`config.mk`:
```
export PLATFORM = ihp-sg13g2
export DESIGN_NAME = fb_stream_reader_flat
export DESIGN_NICKNAME = d
export VERILOG_FILES = /design/src/rtl/fb_stream_reader_if.sv /design/src/rtl/fb_stream_reader.sv /design/src/flat_wrapper.sv
export SDC_FILE = /design/constraint.sdc
export NUM_CORES = 1
export LEC_CHECK = 0
export ABC_AREA = 1
export BUFFER_PORTS_ARGS = -buffer_cell sg13g2_buf_2
export CAP_MARGIN = 20
export CORE_UTILIZATION = 60
export DETAILED_ROUTE_END_ITERATION = 12
export PLACE_DENSITY = 0.83
export SYNTH_ARGS = -nofsm -noshare
export SYNTH_HDL_FRONTEND = slang
export SYNTH_SLANG_ARGS = --single-unit
```
`constraint.sdc`:
```
create_clock -name i_Clock -period 1.8 [get_ports i_Clock]
set_input_delay 0.36 -clock i_Clock [delete_from_list [all_inputs] [get_ports i_Clock]]
set_output_delay 0.36 -clock i_Clock [all_outputs]
set_load 0.1 [all_outputs]
```
`src/rtl/fb_stream_reader_if.sv`:
```
// Memory read-port and AXI-Stream pixel bundle for fb_stream_reader.
// master = the reader (issues reads, sources pixels); slave = memory + scan-out side.
interface fb_stream_reader_if #(
  parameter int ADDR_WIDTH = 19
);
  logic                  o_Mem_Rd_En;
  logic [ADDR_WIDTH-1:0] o_Mem_Addr;
  logic                  i_Mem_Rd_Valid;
  logic [15:0]           i_Mem_Rd_Data;
  logic [15:0]           m_axis_tdata;
  logic                  m_axis_tvalid;
  logic                  m_axis_tready;
  logic                  m_axis_tlast;
  logic                  m_axis_tuser;

  modport master (
    output o_Mem_Rd_En,
    output o_Mem_Addr,
    input  i_Mem_Rd_Valid,
    input  i_Mem_Rd_Data,
    output m_axis_tdata,
    output m_axis_tvalid,
    input  m_axis_tready,
    output m_axis_tlast,
    output m_axis_tuser
  );

  modport slave (
    input  o_Mem_Rd_En,
    input  o_Mem_Addr,
    output i_Mem_Rd_Valid,
    output i_Mem_Rd_Data,
    input  m_axis_tdata,
    input  m_axis_tvalid,
    output m_axis_tready,
    input  m_axis_tlast,
    input  m_axis_tuser
  );
endinterface

```
`src/rtl/fb_stream_reader.sv`:
```
// Frame-sync triggered raster reader: memory reads -> show-ahead FIFO -> AXI-Stream pixels.
// First read one cycle after Fsync; reads are credit-limited so sink backpressure only pauses reads.

// Show-ahead FIFO with synchronous clear; head data is valid whenever o_count is non-zero.
module fb_fifo #(
  parameter int WIDTH = 16,
  parameter int DEPTH = 8
) (
  input  logic                       i_clk,
  input  logic                       i_rst,
  input  logic                       i_clr,
  input  logic                       i_wr_vld,
  input  logic [WIDTH-1:0]           i_wr_dat,
  input  logic                       i_rd_rdy,
  output logic [WIDTH-1:0]           o_rd_dat,
  output logic [$clog2(DEPTH+1)-1:0] o_count
);
  localparam int PW = $clog2(DEPTH);
  localparam int CW = $clog2(DEPTH + 1);

  logic [WIDTH-1:0] r_mem [DEPTH];
  logic [PW-1:0]    r_wr_ptr;
  logic [PW-1:0]    r_rd_ptr;
  logic [CW-1:0]    r_count;
  logic             w_push;
  logic             w_pop;

  assign w_push   = i_wr_vld;
  assign w_pop    = i_rd_rdy && (r_count != '0);
  assign o_rd_dat = r_mem[r_rd_ptr];
  assign o_count  = r_count;

  always_ff @(posedge i_clk or posedge i_rst) begin
    if (i_rst) begin
      r_wr_ptr <= '0;
      r_rd_ptr <= '0;
      r_count  <= '0;
    end else if (i_clr) begin
      r_wr_ptr <= '0;
      r_rd_ptr <= '0;
      r_count  <= '0;
    end else begin
      if (w_push) r_wr_ptr <= r_wr_ptr + PW'(1);
      if (w_pop)  r_rd_ptr <= r_rd_ptr + PW'(1);
      if (w_push && !w_pop)      r_count <= r_count + CW'(1);
      else if (!w_push && w_pop) r_count <= r_count - CW'(1);
    end
  end

  always_ff @(posedge i_clk) begin
    if (w_push && !i_clr) r_mem[r_wr_ptr] <= i_wr_dat;
  end

  // The read-credit rule upstream is what keeps this from ever firing.
  always_ff @(posedge i_clk) begin
    if (!i_rst) assert (!(w_push && !w_pop && !i_clr && (r_count == CW'(DEPTH))));
  end
endmodule

module fb_stream_reader #(
  parameter int H_PIXELS   = 640,
  parameter int V_LINES    = 480,
  parameter int ADDR_WIDTH = 19,
  parameter int BASE_ADDR  = 0,
  parameter int FIFO_DEPTH = 8
) (
  input  logic                i_Clock,
  input  logic                i_Reset,
  input  logic                i_Fsync,
  fb_stream_reader_if.master  bus,
  output logic                o_Busy
);
  localparam int NPIX = H_PIXELS * V_LINES;
  localparam int RCW  = $clog2(NPIX + 1);
  localparam int XW   = (H_PIXELS > 1) ? $clog2(H_PIXELS) : 1;
  localparam int YW   = (V_LINES > 1) ? $clog2(V_LINES) : 1;
  localparam int FCW  = $clog2(FIFO_DEPTH + 1);
  localparam logic [ADDR_WIDTH-1:0] BASE = ADDR_WIDTH'(BASE_ADDR);

  typedef enum logic [1:0] {
    IDLE  = 2'd0,
    RUN   = 2'd1,
    DRAIN = 2'd2,
    FLUSH = 2'd3
  } state_t;

  state_t         r_state;
  state_t         w_state_nxt;
  logic [RCW-1:0] r_rd_cnt;
  logic [FCW-1:0] r_in_flight;
  logic [XW-1:0]  r_x;
  logic [YW-1:0]  r_y;

  logic           w_rd_en;
  logic           w_tvalid;
  logic           w_ret;
  logic           w_push;
  logic           w_pop;
  logic           w_abort;
  logic           w_restart;
  logic           w_last_rd;
  logic [FCW:0]   w_committed;
  logic [FCW-1:0] w_fifo_cnt;
  logic [15:0]    w_head;

  // Returns are only meaningful while something is outstanding; strays after reset are dropped.
  assign w_ret       = bus.i_Mem_Rd_Valid && (r_in_flight != '0);
  assign w_committed = {1'b0, r_in_flight} + {1'b0, w_fifo_cnt};
  assign w_abort     = i_Fsync && ((r_state == RUN) || (r_state == DRAIN));
  assign w_restart   = ((r_state == IDLE) && i_Fsync) || w_abort;
  assign w_push      = w_ret && (r_state != FLUSH);
  assign w_pop       = w_tvalid && bus.m_axis_tready;
  assign w_last_rd   = w_rd_en && (r_rd_cnt == RCW'(NPIX - 1));

  fb_fifo #(
    .WIDTH (16),
    .DEPTH (FIFO_DEPTH)
  ) u_fifo (
    .i_clk    (i_Clock),
    .i_rst    (i_Reset),
    .i_clr    (w_abort),
    .i_wr_vld (w_push),
    .i_wr_dat (bus.i_Mem_Rd_Data),
    .i_rd_rdy (w_pop),
    .o_rd_dat (w_head),
    .o_count  (w_fifo_cnt)
  );

  always_comb begin
    w_state_nxt = r_state;
    w_rd_en     = 1'b0;
    w_tvalid    = 1'b0;
    unique case (r_state)
      IDLE: begin
        if (i_Fsync) w_state_nxt = RUN;
      end
      RUN: begin
        w_rd_en  = (w_committed < (FCW+1)'(FIFO_DEPTH));
        w_tvalid = (w_fifo_cnt != '0);
        if (i_Fsync)        w_state_nxt = FLUSH;
        else if (w_last_rd) w_state_nxt = DRAIN;
      end
      DRAIN: begin
        w_tvalid = (w_fifo_cnt != '0);
        if (i_Fsync)                                    w_state_nxt = FLUSH;
        else if ((w_fifo_cnt == '0) && (r_in_flight == '0)) w_state_nxt = IDLE;
      end
      FLUSH: begin
        if (!i_Fsync && (r_in_flight == '0)) w_state_nxt = RUN;
      end
      default: w_state_nxt = IDLE;
    endcase
  end

  always_ff @(posedge i_Clock or posedge i_Reset) begin
    if (i_Reset) begin
      r_state     <= IDLE;
      r_rd_cnt    <= '0;
      r_in_flight <= '0;
      r_x         <= '0;
      r_y         <= '0;
    end else begin
      r_state <= w_state_nxt;

      if (w_restart)    r_rd_cnt <= '0;
      else if (w_rd_en) r_rd_cnt <= r_rd_cnt + RCW'(1);

      if (w_rd_en && !w_ret)      r_in_flight <= r_in_flight + FCW'(1);
      else if (!w_rd_en && w_ret) r_in_flight <= r_in_flight - FCW'(1);

      if (w_restart) begin
        r_x <= '0;
        r_y <= '0;
      end else if (w_pop) begin
        if (r_x == XW'(H_PIXELS - 1)) begin
          r_x <= '0;
          r_y <= (r_y == YW'(V_LINES - 1)) ? '0 : r_y + YW'(1);
        end else begin
          r_x <= r_x + XW'(1);
        end
      end
    end
  end

  assign bus.o_Mem_Rd_En   = w_rd_en;
  assign bus.o_Mem_Addr    = w_rd_en ? (BASE + ADDR_WIDTH'(r_rd_cnt)) : '0;
  assign bus.m_axis_tvalid = w_tvalid;
  assign bus.m_axis_tdata  = w_tvalid ? w_head : 16'h0000;
  assign bus.m_axis_tlast  = w_tvalid && (r_x == XW'(H_PIXELS - 1));
  assign bus.m_axis_tuser  = w_tvalid && (r_x == '0) && (r_y == '0);
  assign o_Busy            = (r_state != IDLE);
endmodule

```
`src/flat_wrapper.sv`:
```
// flat-port wrapper written by rule: the top's interface ports become plain ports
module fb_stream_reader_flat 
#(
  parameter int H_PIXELS   = 640,
  parameter int V_LINES    = 480,
  parameter int ADDR_WIDTH = 19,
  parameter int BASE_ADDR  = 0,
  parameter int FIFO_DEPTH = 8
)
  (i_Clock, i_Reset, i_Fsync, o_Busy, bus_o_Mem_Rd_En, bus_o_Mem_Addr, bus_i_Mem_Rd_Valid, bus_i_Mem_Rd_Data, bus_m_axis_tdata, bus_m_axis_tvalid, bus_m_axis_tready, bus_m_axis_tlast, bus_m_axis_tuser);
  fb_stream_reader_if #(.ADDR_WIDTH(ADDR_WIDTH)) bus_i ();
  input  logic i_Clock;
  input  logic i_Reset;
  input  logic i_Fsync;
  output logic o_Busy;
  output wire logic [$bits(bus_i.o_Mem_Rd_En)-1:0] bus_o_Mem_Rd_En;
  output wire logic [$bits(bus_i.o_Mem_Addr)-1:0] bus_o_Mem_Addr;
  input wire logic [$bits(bus_i.i_Mem_Rd_Valid)-1:0] bus_i_Mem_Rd_Valid;
  input wire logic [$bits(bus_i.i_Mem_Rd_Data)-1:0] bus_i_Mem_Rd_Data;
  output wire logic [$bits(bus_i.m_axis_tdata)-1:0] bus_m_axis_tdata;
  output wire logic [$bits(bus_i.m_axis_tvalid)-1:0] bus_m_axis_tvalid;
  input wire logic [$bits(bus_i.m_axis_tready)-1:0] bus_m_axis_tready;
  output wire logic [$bits(bus_i.m_axis_tlast)-1:0] bus_m_axis_tlast;
  output wire logic [$bits(bus_i.m_axis_tuser)-1:0] bus_m_axis_tuser;
  assign bus_o_Mem_Rd_En = bus_i.o_Mem_Rd_En;
  assign bus_o_Mem_Addr = bus_i.o_Mem_Addr;
  assign bus_i.i_Mem_Rd_Valid = bus_i_Mem_Rd_Valid;
  assign bus_i.i_Mem_Rd_Data = bus_i_Mem_Rd_Data;
  assign bus_m_axis_tdata = bus_i.m_axis_tdata;
  assign bus_m_axis_tvalid = bus_i.m_axis_tvalid;
  assign bus_i.m_axis_tready = bus_m_axis_tready;
  assign bus_m_axis_tlast = bus_i.m_axis_tlast;
  assign bus_m_axis_tuser = bus_i.m_axis_tuser;
  fb_stream_reader #(.H_PIXELS(H_PIXELS), .V_LINES(V_LINES), .ADDR_WIDTH(ADDR_WIDTH), .BASE_ADDR(BASE_ADDR), .FIFO_DEPTH(FIFO_DEPTH)) u_core (.i_Clock(i_Clock), .i_Reset(i_Reset), .i_Fsync(i_Fsync), .bus(bus_i), .o_Busy(o_Busy));
endmodule
```
After elaboration in Yosys (flattened, before gate mapping)
Memories as Yosys holds them, arrays and structs flattened.
Index checks and enable logic that the tools add are counted.
{"block": "classes", "add_sub_neg": 10, "reduce_logical": 43, "n_eq_ne": 11, "order_cmp": 1, "bitwise_logic": 0, "mul": 0, "mux": 31, "div_mod_pow": 0, "n_shift": 0}
{"operator": "two-way mux 19 bit", "n": 3}
{"operator": "two-way mux 9 bit", "n": 4}
{"operator": "two-way mux 10 bit", "n": 3}
{"operator": "two-way mux 4 bit", "n": 5}
{"operator": "adder 19 x 1 -> 19 bit, second input constant", "n": 1}
{"operator": "== test 19 bit, second input constant", "n": 1}
{"operator": "logical AND 1 bit", "n": 17}
{"operator": "two-way mux 16 bit", "n": 1}
{"operator": "nonzero test 2 bit", "n": 7}
{"operator": "two-way mux 2 bit", "n": 6}
{"operator": "two-way mux 3 bit", "n": 4}
{"operator": "adder 10 x 1 -> 10 bit, second input constant", "n": 1}
{"operator": "== test 10 bit, second input constant", "n": 1}
{"operator": "logical NOT 10 bit", "n": 1}
{"operator": "adder 9 x 1 -> 9 bit, second input constant", "n": 1}
{"operator": "== test 9 bit, second input constant", "n": 1}
{"operator": "logical NOT 9 bit", "n": 1}
{"operator": "adder 4 x 1 -> 4 bit, second input constant", "n": 2}
{"operator": "logical NOT 4 bit", "n": 2}
{"operator": "case mux 2 bit (4 select lines)", "n": 1}
{"operator": "nonzero test 4 bit", "n": 2}
{"operator": "subtractor 4 x 1 -> 4 bit, second input constant", "n": 2}
{"operator": "adder 3 x 1 -> 3 bit, second input constant", "n": 2}
{"operator": "logical NOT 1 bit", "n": 6}
{"operator": "15 further kinds", "n": 21}
{"block": "word_totals", "ram_bits": 128, "memories": 1, "ff_bits": 54, "wordCells": 105, "romBits": 0, "inputBits": 21, "latch_bits": 0}
{"name": "u_core.u_fifo.r_mem", "words": 8, "word_bits": 16, "read_ports": 1, "rd_ports_with_merged_regs": 0, "wr": 1, "line": "fb_stream_reader.sv:21", "text": "logic [WIDTH-1:0] r_mem [DEPTH];"}

Longest topological paths before layout
Gate-level depths: netlist of the first run.
{"block": "depth", "depth_word": 9, "depth_mapped": 14, "depth_no_buf": 13}

By module
Synthesis of the first run repeated with hierarchy kept, for this count alone.
{"block": "unflattened", "cells_unflattened": 1102, "hier_area_um2": 16902.6}
{"module": "fb_fifo", "n_inst": 1, "seq_area_each_um2": 6760.5, "cells_each": 766, "area_per_inst_um2": 12299.6}
{"module": "fb_stream_reader", "n_inst": 1, "seq_area_each_um2": 2155.5, "cells_each": 336, "area_per_inst_um2": 4603.0}

Worst setup path after synthesis of the first run
OpenSTA, ideal clock, no wires.
{"block": "synth_timing", "kind": "register -> output", "startpoint": "register u_core.r_state[0]", "endpoint": "output bus_m_axis_tuser", "arrival_ns": 1.773, "path_buffers": 1, "slack_ns": -0.333, "path_stages_with_launch": 5, "path_cell_list": "dfrbpq_1 > buf_8 > xor2_1 > nand2_1 > nor4_1"}
{"block": "synth_via", "elab_chain_cells": 5}
{"item": "start, declared", "line": "fb_stream_reader.sv:87", "text": "state_t r_state;"}
{"item": "start signal, assigned", "line": "fb_stream_reader.sv:163", "text": "r_state <= w_state_nxt;"}
{"item": "== test 2 bit / == test 2 x 1 -> 1 bit (equally long branches)", "line": "fb_stream_reader.sv:133", "text": "unique case (r_state)"}
{"item": "OR reduction 2 bit (no line) *"}
{"item": "two-way mux 1 bit *"}
{"item": "logical AND 1 bit * (2 in series)", "line": "fb_stream_reader.sv:190", "text": "assign bus.m_axis_tuser = w_tvalid && (r_x == '0) && (r_y == '0);"}
{"item": "end, declared", "line": "flat_wrapper.sv:24", "text": "output wire logic [$bits(bus_i.m_axis_tuser)-1:0] bus_m_axis_tuser;"}
Every way passes the cells marked *; elsewhere a longest branch is shown, timed or not.

Worst setup path after layout of the first run
{"block": "layout_timing", "startpoint": "register u_core.r_x[0]", "endpoint": "output bus_m_axis_tlast"}
{"block": "layout_via", "elab_chain_cells": 2}
{"item": "start, declared", "line": "fb_stream_reader.sv:91", "text": "logic [XW-1:0] r_x;"}
{"item": "start signal, assigned", "line": "fb_stream_reader.sv:179", "text": "r_x <= r_x + XW'(1);"}
{"item": "== test 10 bit", "line": "fb_stream_reader.sv:189", "text": "assign bus.m_axis_tlast = w_tvalid && (r_x == XW'(H_PIXELS - 1));"}
{"item": "logical AND 1 bit", "line": "fb_stream_reader.sv:189"}
{"item": "end, declared", "line": "flat_wrapper.sv:23", "text": "output wire logic [$bits(bus_i.m_axis_tlast)-1:0] bus_m_axis_tlast;"}
No other way between the ends.

==> results of run 1 <==
-- timing repair --
action                                  4_1_cts  5_1_grt
pin swaps                                     5       18
endpoints found under the setup margin       36       52
setup buffers                                 5       25
hold buffers                                  0        0
gates resized for setup                      84       56
-- worst max-delay path, delay by kind of cell (launching register included) --
| kind | cells | cell delay (ps) |
|---|---|---|
| buffers and inverters | 1 | 130 |
| and+or+nand+nor | 6 | 720 |
| DFF | 1 | 200 |
-- state kept, by name, indices dropped and copies added (netlist names) --
| signal | cells |
|---|---|
| u_core.r_in_flight | 4 |
| u_core.r_rd_cnt | 19 |
| u_core.r_state | 2 |
| u_core.r_x | 10 |
| u_core.r_y | 9 |
| u_core.u_fifo.o_count | 4 |
| u_core.u_fifo.r_mem | 128 |
| u_core.u_fifo.r_rd_ptr | 3 |
| u_core.u_fifo.r_wr_ptr | 3 |
-- area by class of cell --
type | instances | area (um2) | share of cell area
flip-flops and latches | 182 | 8932 | 0.4213
multi-input cells | 740 | 6635 | 0.3130
repair buffers | 184 | 2633 | 0.1242
clock buffers | 49 | 1504 | 0.07095
tie cells | 128 | 929.0 | 0.04382
inverters | 85 | 513.5 | 0.02422
clock inverters | 10 | 54.43 | 0.002567
-- per-stage QoR --
step | utilization | area [um2] | setup WS, ps
after CTS | 0.7711 | 20760 | 1.309
final | 0.7877 | 21200 | 13.51
after floorplan | - | 17520 | -248.8
after global placement | 0.6996 | 18830 | 132.5
after global routing | 0.7877 | 21200 | -96.53
after detailed placement | 0.6996 | 18830 | 95.34
-- Yosys cell counts (5+ instances only) --
library cell / count
nand4_1: 11
a22oi_1: 23
a21oi_1: 30
nor2_2: 10
nand2_2: 15
buf_4: 14
buf_1: 24
nand2_1: 191
nand3_1: 83
and3_1: 17
and2_1: 8
o21ai_1: 153
nor2b_1: 11
nor3_1: 37
xnor2_1: 5
nor4_1: 5
dfrbpq_1: 182
buf_2: 16
nor2_1: 57
nand2b_1: 69
nor2b_2: 5
inv_2: 8
inv_1: 74
-- power by group through the flow --
stage                     clock [mW]  sequential (mW)  combinational [mW]
after global placement             0             7.42                5.72
after CTS                       3.95             7.41                6.02
after floorplan                    0             7.28                3.76
after detailed placement           0             7.44                5.82
after global routing            4.12             7.50                6.89
final                           3.95             7.43                6.45
-- how the worst max path moves through the flow --
stage                                   start                         end  slack (ps)  depth (start not counted)
global placement    u_core.u_fifo.r_rd_ptr[1]         bus_m_axis_tdata[4]         130                          8
CTS                 u_core.u_fifo.r_rd_ptr[1]         bus_m_axis_tdata[4]           1                          8
finish                          u_core.r_x[0]            bus_m_axis_tlast          10                          7
detailed placement         bus_i_Mem_Rd_Valid  u_core.u_fifo.r_mem[6][11]         100                         10
floorplan                   u_core.r_state[0]          bus_o_Mem_Addr[13]        -250                         10
global route                    u_core.r_x[0]            bus_m_axis_tlast        -100                          7
-- cell families (layout without fill, tap and decap cells) --
logic type	count (synthesis)	count (layout)	synth area share
and+or+nand+nor	523	523	0.2701
AOI/OAI and AO/OA	211	211	0.1194
DFF	182	182	0.5378
buffers and inverters	143	328	0.06698
xor gates and xnor gates	6	6	0.005254
other	1	128	0.0004378
-- layer usage --
layer,vias up,global-route usage,part of all wire
Metal5,-,0,0.0035
Metal3,348,0.1606,0.40
Metal4,9,0.001765,0.061
Metal2,3858,0.2946,0.54
Metal1,4175,-,-
==> results.cfg, run 1 <==
[hold_path]
hold-path-endpoint = u_core.u_fifo.r_mem[5][15]
hold_path_class = flip-flop to flip-flop
min_path_cells = 2
min-delay-start = u_core.u_fifo.r_mem[5][15]

[worst_setup_path]
worstPathCellList = nand2_2 -> nor2_2 -> nand4_1 -> nor2_2 -> nand4_1 -> nor2_2 -> buf_8
start_kind = flip-flop
cp.arrival_ps = 1430
regToRegSetupSlack_ps = 160
critPathRequiredTime_ps = 1440
r2r-end = u_core.r_y[4]
crit_type = flip-flop to output port
crit_path_max_incr_delay_ps = 200
r2r_start = u_core.r_x[0]
cpMostUsedCell = nor2_2
cpMaxStageDelayCell = dfrbpq_2
cp-end-kind = output port
cp_max_fo = 5
reg2reg_depth = 13

[sta]
slew_viol_final = 0
drv_fanout = 1
clock-skew-final_ps = 5.800
slew_headroom = 0.8647
holdWs_ps = 287.5
setup_violations = 0
fmax_ghz = 0.5598
fin_setup_tns_ps = 0
finalHoldViolCount = 0
max_slew.worst_pin.slew_ps = 339.3
period_needed_ps = 1786
grt_setup_unrepaired = yes
post-route-period-util = 0.9925

[floorplanning]
die_y_um = 201.2
start_util = 0.6159
core_um2 = 26920
dieArea_um2 = 40490
die_w_um = 201.2
io_pins = 61
taps = 0
core.rowCount = 43

[drt]
vias_per_cell = 6.089
drc = 0
firstDrtPassIters = 5
drtIter0Drc = 688
wl_metal4_mm = 2.096
wl_metal2_mm = 18.62
via_count = 8390
routed_wirelength_mm = 34.48
metal3_length_mm = 13.63
antenna_left = 0
wire_per_inst_um = 25.02

[power_and_ir_drop]
seqPwrFrac = 0.417
pwr-share-comb = 0.362
pwr-share-clk = 0.221
p_per_area_nw_per_um2 = 840.8
power_mw = 17.83
ir_worst_vdd_mv = 13.39
p_sw_frac = 0.3039
leakage_nw = 540.5
p_int_mw = 12.41
p_switching_mw = 5.417

[synthesis]
synth_seq_area_share = 0.5378
synth_flop_cell = dfrbpq_1
netlist_area_um2 = 16580
postSynthCellCount = 1066
yosysTopAreaCell = dfrbpq_1
avgSynthCellArea_um2 = 15.55
yosys-top-cells-area = dfrbpq_1 (54%), o21ai_1 (8.4%), nand2_1 (8.4%), nand3_1 (4.5%), nand2b_1 (3.8%)
synth_warnings = 1
postSynthRegisterBits = 182
yosysTopAreaCellShare = 0.5378
synth_cell_type_count = 30

[clock_tree]
cts_made_buffers = 49
path_clk_slew_ps = 30
worstSkewPairLatency_ps = 370
cts_tree = built
clock-sinks = 182
clockBufferDepth = 3
h-tree-depth = 5
cts_root_buf = buf_8

[global_routing]
antenna_found_initial = 0
grtUsageTotal = 0.1107
grt_max_degree = 17
grt_pass1_vias = 8038
grt_overflow = 0
grt_pass1_wl_mm = 52.42

[outcome]
violations = fanout limit
status = finished with violations

[placed_design]
hpwl_mm = 23.51
io_buffers = 60
post-place-cells = 1290
place.gp.congestion = 0.5200

[final_layout]
fill_cells = 1041
fin_cells = 1378
syn2layout_area_growth_pct = 27.89
drive_gt1_frac = 0.1814
nets = 1391
n_antenna_cell = 0
final_cell_mix = nand2_1 (189), dfrbpq_1 (173), o21ai_1 (153)
final_common_cell = nand2_1

[flow_run]
maxCapViolations = 0
No activity file was read; power rests on OpenSTA's default activity.
==> inputs of run 2 (changes only) <==
CORE_UTILIZATION = 45   (was 60)
PLACE_DENSITY = 0.65   (was 0.83)
==> run 2 against run 1 <==
Net effect: the flow still finishes with violations (fanout limit); sequential cell count stayed put; maximum frequency is 0.58% higher; final area is 0.13% lower; cell count stayed put; global-route usage is 2.7 points lower; largest cell class unchanged; largest power group unchanged.
==> results.cfg, run 2 (synthesis results as in run 1) <==
[final_layout]
top_register = u_core.u_fifo.r_mem
drive_gt1_frac = 0.1800
fin_area_um2 = 21170
nets = 1391
largest_reg_flops = 128
n_antenna_cell = 0
final_cell_mix = nand2_1 (188), dfrbpq_1 (174), o21ai_1 (153)
fill_cells = 1909
reg_top3 = u_core.u_fifo.r_mem: 128 flops, u_core.r_rd_cnt: 19 flops, u_core.r_x: 10 flops
syn2layout_area_growth_pct = 27.72
final_common_cell = nand2_1

[drt]
metal3_length_mm = 14.37
vias_per_cell = 5.800
wl_metal2_mm = 17.01
via_count = 7992
routed_wirelength_mm = 32.39
drc = 0
firstDrtPassIters = 5
drtIter0Drc = 348
top_layer = Metal5
wl_metal4_um = 978
antenna_left = 0
wire_per_inst_um = 23.51

[power_and_ir_drop]
ir_worst_vdd_mv = 11.72
leakage_nw = 1091
power_mw = 17.71
p_per_area_nw_per_um2 = 836.5

[floorplanning]
core_um2 = 36200
core.rowCount = 50
taps = 0
start_util = 0.4580
die_w_um = 226.9
io_pins = 61
dieArea_um2 = 51500
die_y_um = 226.9

[global_routing]
grt_max_degree = 17
grtUsageTotal = 0.08327
antenna_found_initial = 0
grt_pass1_wl_mm = 50.71
grt_overflow = 0
grt_pass1_vias = 8017

[sta]
max_slew.worst_pin.slew_ps = 239.9
drv_fanout = 1
holdWs_ps = 285.6
clock-skew-final_ps = 19.53
post-route-period-util = 0.9867
setup_violations = 0
slew_viol_final = 0
fmax_ghz = 0.5630
period_needed_ps = 1776
finalHoldViolCount = 0
grt_setup_unrepaired = yes
slew_headroom = 0.9043

[worst_setup_path]
crit_start = u_core.u_fifo.r_rd_ptr[1]
cp-end-kind = output port
start_kind = flip-flop
r2r_start = u_core.r_state[1]
r2r-end = u_core.u_fifo.o_count[1]
cp.arrival_ps = 1420
critPathRequiredTime_ps = 1440
cp_max_fo = 8
crit_type = flip-flop to output port
reg2reg_depth = 15
regToRegSetupSlack_ps = 130
crit_path_end = bus_m_axis_tdata[4]

[hold_path]
min-delay-start = u_core.u_fifo.r_mem[4][14]
hold_path_class = flip-flop to flip-flop

[placed_design]
postPlaceCellArea_um2 = 18930
hpwl_mm = 23.80
io_buffers = 60
place.gp.congestion = 0.5024

[clock_tree]
cts_tree = built
clock-sinks = 182
path_clk_slew_ps = 30
h-tree-depth = 5
clockBufferDepth = 3
cts_made_buffers = 49
worstSkewPairLatency_ps = 380
cts_root_buf = buf_8

[outcome]
violations = fanout limit
status = finished with violations

[flow_run]
maxCapViolations = 0
==> run 2: timing repair <==
action | CTS | global route
setup endpoints to repair | 35 | 48
pin swaps | 7 | 27
setup buffers | 13 | 15
gates resized for setup | 63 | 57
hold buffers | 0 | 0
==> run 2: worst min-delay path by stage <==
stage	endpoint	cells after the start
finish	u_core.u_fifo.r_mem[4][14]	2
global route	u_core.u_fifo.r_mem[1][6]	3
CTS	u_core.u_fifo.r_mem[4][7]	2
detailed placement	u_core.u_fifo.r_mem[0][7]	2
global placement	u_core.u_fifo.r_mem[1][1]	2
floorplan	u_core.u_fifo.r_mem[4][0]	2
==> run 2: metal layers <==
layer,GRT usage,up-vias
Metal1,-,4171
Metal2,0.2011,3652
Metal3,0.1367,166
Metal4,0.001699,3
Metal5,0,-
==> run 2: layout make-up <==
| class | count | area, um2 | share of cell area |
|---|---|---|---|
| sequential | 182 | 8930 | 0.4218 |
| timing repair buffer | 184 | 2573 | 0.1215 |
| clock inverter | 10 | 54.43 | 0.002571 |
| multi-input combinational | 740 | 6661 | 0.3146 |
| inverter | 85 | 522.5 | 0.02468 |
| clock buffer | 49 | 1504 | 0.07104 |
| tie | 128 | 929.0 | 0.04387 |
==> run 2: metrics by stage <==
step	TNS (ps)	std cells	utilization	worst slack, ps
2_1_floorplan	-3791	1193	-	-248.8
3_3_place_gp	0	1291	0.5231	28.78
3_5_place_dp	0	1291	0.5231	45.56
4_1_cts	0	1363	0.5751	0.2333
5_1_grt	-317.5	1378	0.5850	-45.88
6_report	0	1378	0.5850	23.88
==> run 2: critical path, stage by stage, from the launching register on <==
cell      delay [ps]
dfrbpq_2         200
inv_4             40
nor2_2            40
buf_8             90
buf_16            80
a221oi_1         220
o21ai_1          130
and3_2           140
buf_16            90
==> run 2: report_power, final <==
part / internal [mW] / total [mW] / switching [mW]
logic: 2.78 / 6.37 / 3.59
clock network: 2.65 / 3.93 / 1.28
registers: 7.00 / 7.41 / 0.414
total: 12.4 / 17.7 / 5.28
==> inputs of run 3 (changes only) <==
SETUP_SLACK_MARGIN = 0.2   (was default)
TNS_END_PERCENT = 5   (was default)
==> run 3 against run 2 <==
Net effect: the flow finishes with violations (fanout limit, setup timing); combinational power rose by 8.2%; sequential share of layout area fell by 1.8 points; clock power barely moved; setup slack got worse by 46 ps; first-iteration DRC count rose by 11%; global-route usage rose by 0.090 points; critical path type is now flip-flop to flip-flop; highest routed layer is now Metal4; wire length rose by 2.8%; maximum frequency fell by 2.5%; sequential power barely moved; cell count rose by 1.1%.
==> results.cfg, run 3 (synthesis results as in run 1) <==
[placed_design]
postPlaceCellArea_um2 = 19000
place.gp.congestion = 0.4946
hpwl_mm = 23.41
io_buffers = 60
preCtsSetupSlack_ps = 34.87

[outcome]
status = finished with violations
violations = fanout limit, setup timing

[final_layout]
fin_area_um2 = 22160
final_common_cell = nand2_1
nets = 1406
multi_input_area_um2 = 6726
fill_cells = 1849
n_antenna_cell = 0
top_register = u_core.u_fifo.r_mem
syn2layout_area_growth_pct = 33.67
drive_gt1_frac = 0.2233
reg_top3 = u_core.u_fifo.r_mem: 128 flops, u_core.r_rd_cnt: 19 flops, u_core.r_x: 10 flops
final_cell_mix = nand2_1 (182), dfrbpq_1 (168), o21ai_1 (153)
seq_area_um2 = 8941
largest_reg_flops = 128

[clock_tree]
cts_made_buffers = 49
clock-sinks = 182
worstSkewPairLatency_ps = 370
h-tree-depth = 5
cts_tree = built
cts_root_buf = buf_8
holdBufCountCts = 0
path_clk_slew_ps = 30
clockBufferDepth = 3

[worst_setup_path]
cp_max_fo = 3
cpMaxStageDelayCell = dfrbpq_2
crit_path_max_incr_delay_ps = 190
cp_num_buf_inv = 15
cpMostUsedCell = buf_1
worstPathCellList = nand2_2 -> nor2_2 -> nand4_1 -> buf_1 -> buf_1 -> buf_1 -> buf_2 -> buf_1 -> buf_1 -> buf_1 -> buf_1 -> buf_1 -> buf_1 -> buf_1 -> buf_1 -> buf_1 -> buf_2 -> nor3_2 -> buf_1 -> nor3_2
path_delay_family = buffers and inverters
cp-end-kind = flip-flop
start_kind = flip-flop
cp.arrival_ps = 2070
critPathRequiredTime_ps = 2050
crit_type = flip-flop to flip-flop

[drt]
via_count = 8039
top_layer = Metal4
firstDrtPassIters = 5
wl_metal4_um = 927
drtIter0Drc = 385
wire_per_inst_um = 23.89
routed_wirelength_mm = 33.29
vias_per_cell = 5.771
metal3_length_mm = 14.36
drc = 0
wl_metal2_mm = 18.00
antenna_left = 0

[sta]
fmax_ghz = 0.5488
post-route-period-util = 1.012
setup_ws_ps = -22.05
max_slew.worst_pin.slew_ps = 269.8
clock-skew-final_ps = 3.737
drv_fanout = 1
fin_setup_tns_ps = -42.00
slew_viol_final = 0
period_needed_ps = 1822
grt_setup_unrepaired = yes
slew_headroom = 0.8924
setup_violations = 2
finalHoldViolCount = 0

[floorplanning]
dieArea_um2 = 51500
die_w_um = 226.9
taps = 0
start_util = 0.4580
core_um2 = 36200
core.rowCount = 50
die_y_um = 226.9
io_pins = 61

[global_routing]
grt_pass1_vias = 7999
grt_pass1_wl_mm = 51.38
grt_max_degree = 17
grtUsageTotal = 0.08417
grt_overflow = 0
antenna_found_initial = 0

[power_and_ir_drop]
power_mw = 18.28
ir_worst_vdd_mv = 18.42
p_per_area_nw_per_um2 = 825.0
leakage_nw = 1057

[hold_path]
hold_path_class = flip-flop to flip-flop

[flow_run]
maxCapViolations = 0
-- run 3: cell types whose count changed in the layout (fill, tap and decap cells not counted), moves of 4 or more --
cell,before,now
buf_1,88,64
buf_16,37,45
buf_2,43,49
buf_4,18,12
buf_8,47,78
dfrbpq_1,174,168
dfrbpq_2,8,14
inv_1,76,72
inv_2,12,16
nand2_1,188,182
nand2_2,18,24
nor3_1,36,32
nor3_2,5,9
-- run 3: layer usage --
| layer | global-route usage | vias up |
|---|---|---|
| Metal3 | 0.1355 | 165 |
| Metal4 | 0.0007647 | 0 |
| Metal2 | 0.2077 | 3662 |
| Metal1 | - | 4212 |
| Metal5 | 0 | - |
-- run 3: report_power, final --
part / switching, mW / internal [mW]
Combinational: 3.67 / 3.22
Sequential: 0.435 / 7.01
Clock: 1.29 / 2.65
Total: 5.40 / 12.9
-- run 3: worst paths after layout --
check / from / end / slack (ps) / cells past startpoint
setup / recovery: u_core.r_x[0] / u_core.r_x[6] / -20 / 20
hold / removal: u_core.u_fifo.r_mem[5][2] / u_core.u_fifo.r_mem[5][2] / 280 / 2
setup reg to reg: u_core.r_x[0] / u_core.r_x[6] / -20 / 20
hold reg to reg: u_core.u_fifo.r_mem[5][2] / u_core.u_fifo.r_mem[5][2] / 280 / 2
max in group asynchronous: i_Reset / u_core.r_rd_cnt[11] / 1090 / 3
min in group asynchronous: i_Reset / u_core.r_y[1] / 390 / 2
-- run 3: worst reg2reg max path: stages (launching register included) --
cell	delay, ps
dfrbpq_2	190
nand2_2	70
nor2_2	60
nand4_1	130
buf_1	110
buf_1	70
buf_1	70
buf_2	70
buf_1	60
buf_1	60
buf_1	60
buf_1	60
buf_1	70
buf_1	70
buf_1	70
buf_1	70
buf_1	60
buf_2	80
nor3_2	130
buf_1	110
nor3_2	30
-- run 3: timing repair --
| item | 4_1_cts | 5_1_grt |
|---|---|---|
| pin swaps | 17 | 57 |
| gates cloned | 0 | 0 |
| gates resized for setup | 125 | 116 |
| setup buffers | 28 | 17 |
| setup endpoints to repair | 40 | 151 |
-- run 3: stage by stage --
stage               utilization  instances  hold slack (ps)
floorplan                     -       1193            265.4
finish                   0.6122       1393            284.8
detailed placement       0.5250       1289            278.7
CTS                      0.5894       1376            280.8
global route             0.6122       1393            288.0
global placement         0.5250       1289            275.5
-- run 3: final cells by class --
type | count | area share
sequential | 182 | 0.4035
tie | 128 | 0.04192
clock buffer | 49 | 0.06788
multi-input combinational | 740 | 0.3035
timing repair buffer | 199 | 0.1561
inverter | 85 | 0.02456
clock inverter | 10 | 0.002456
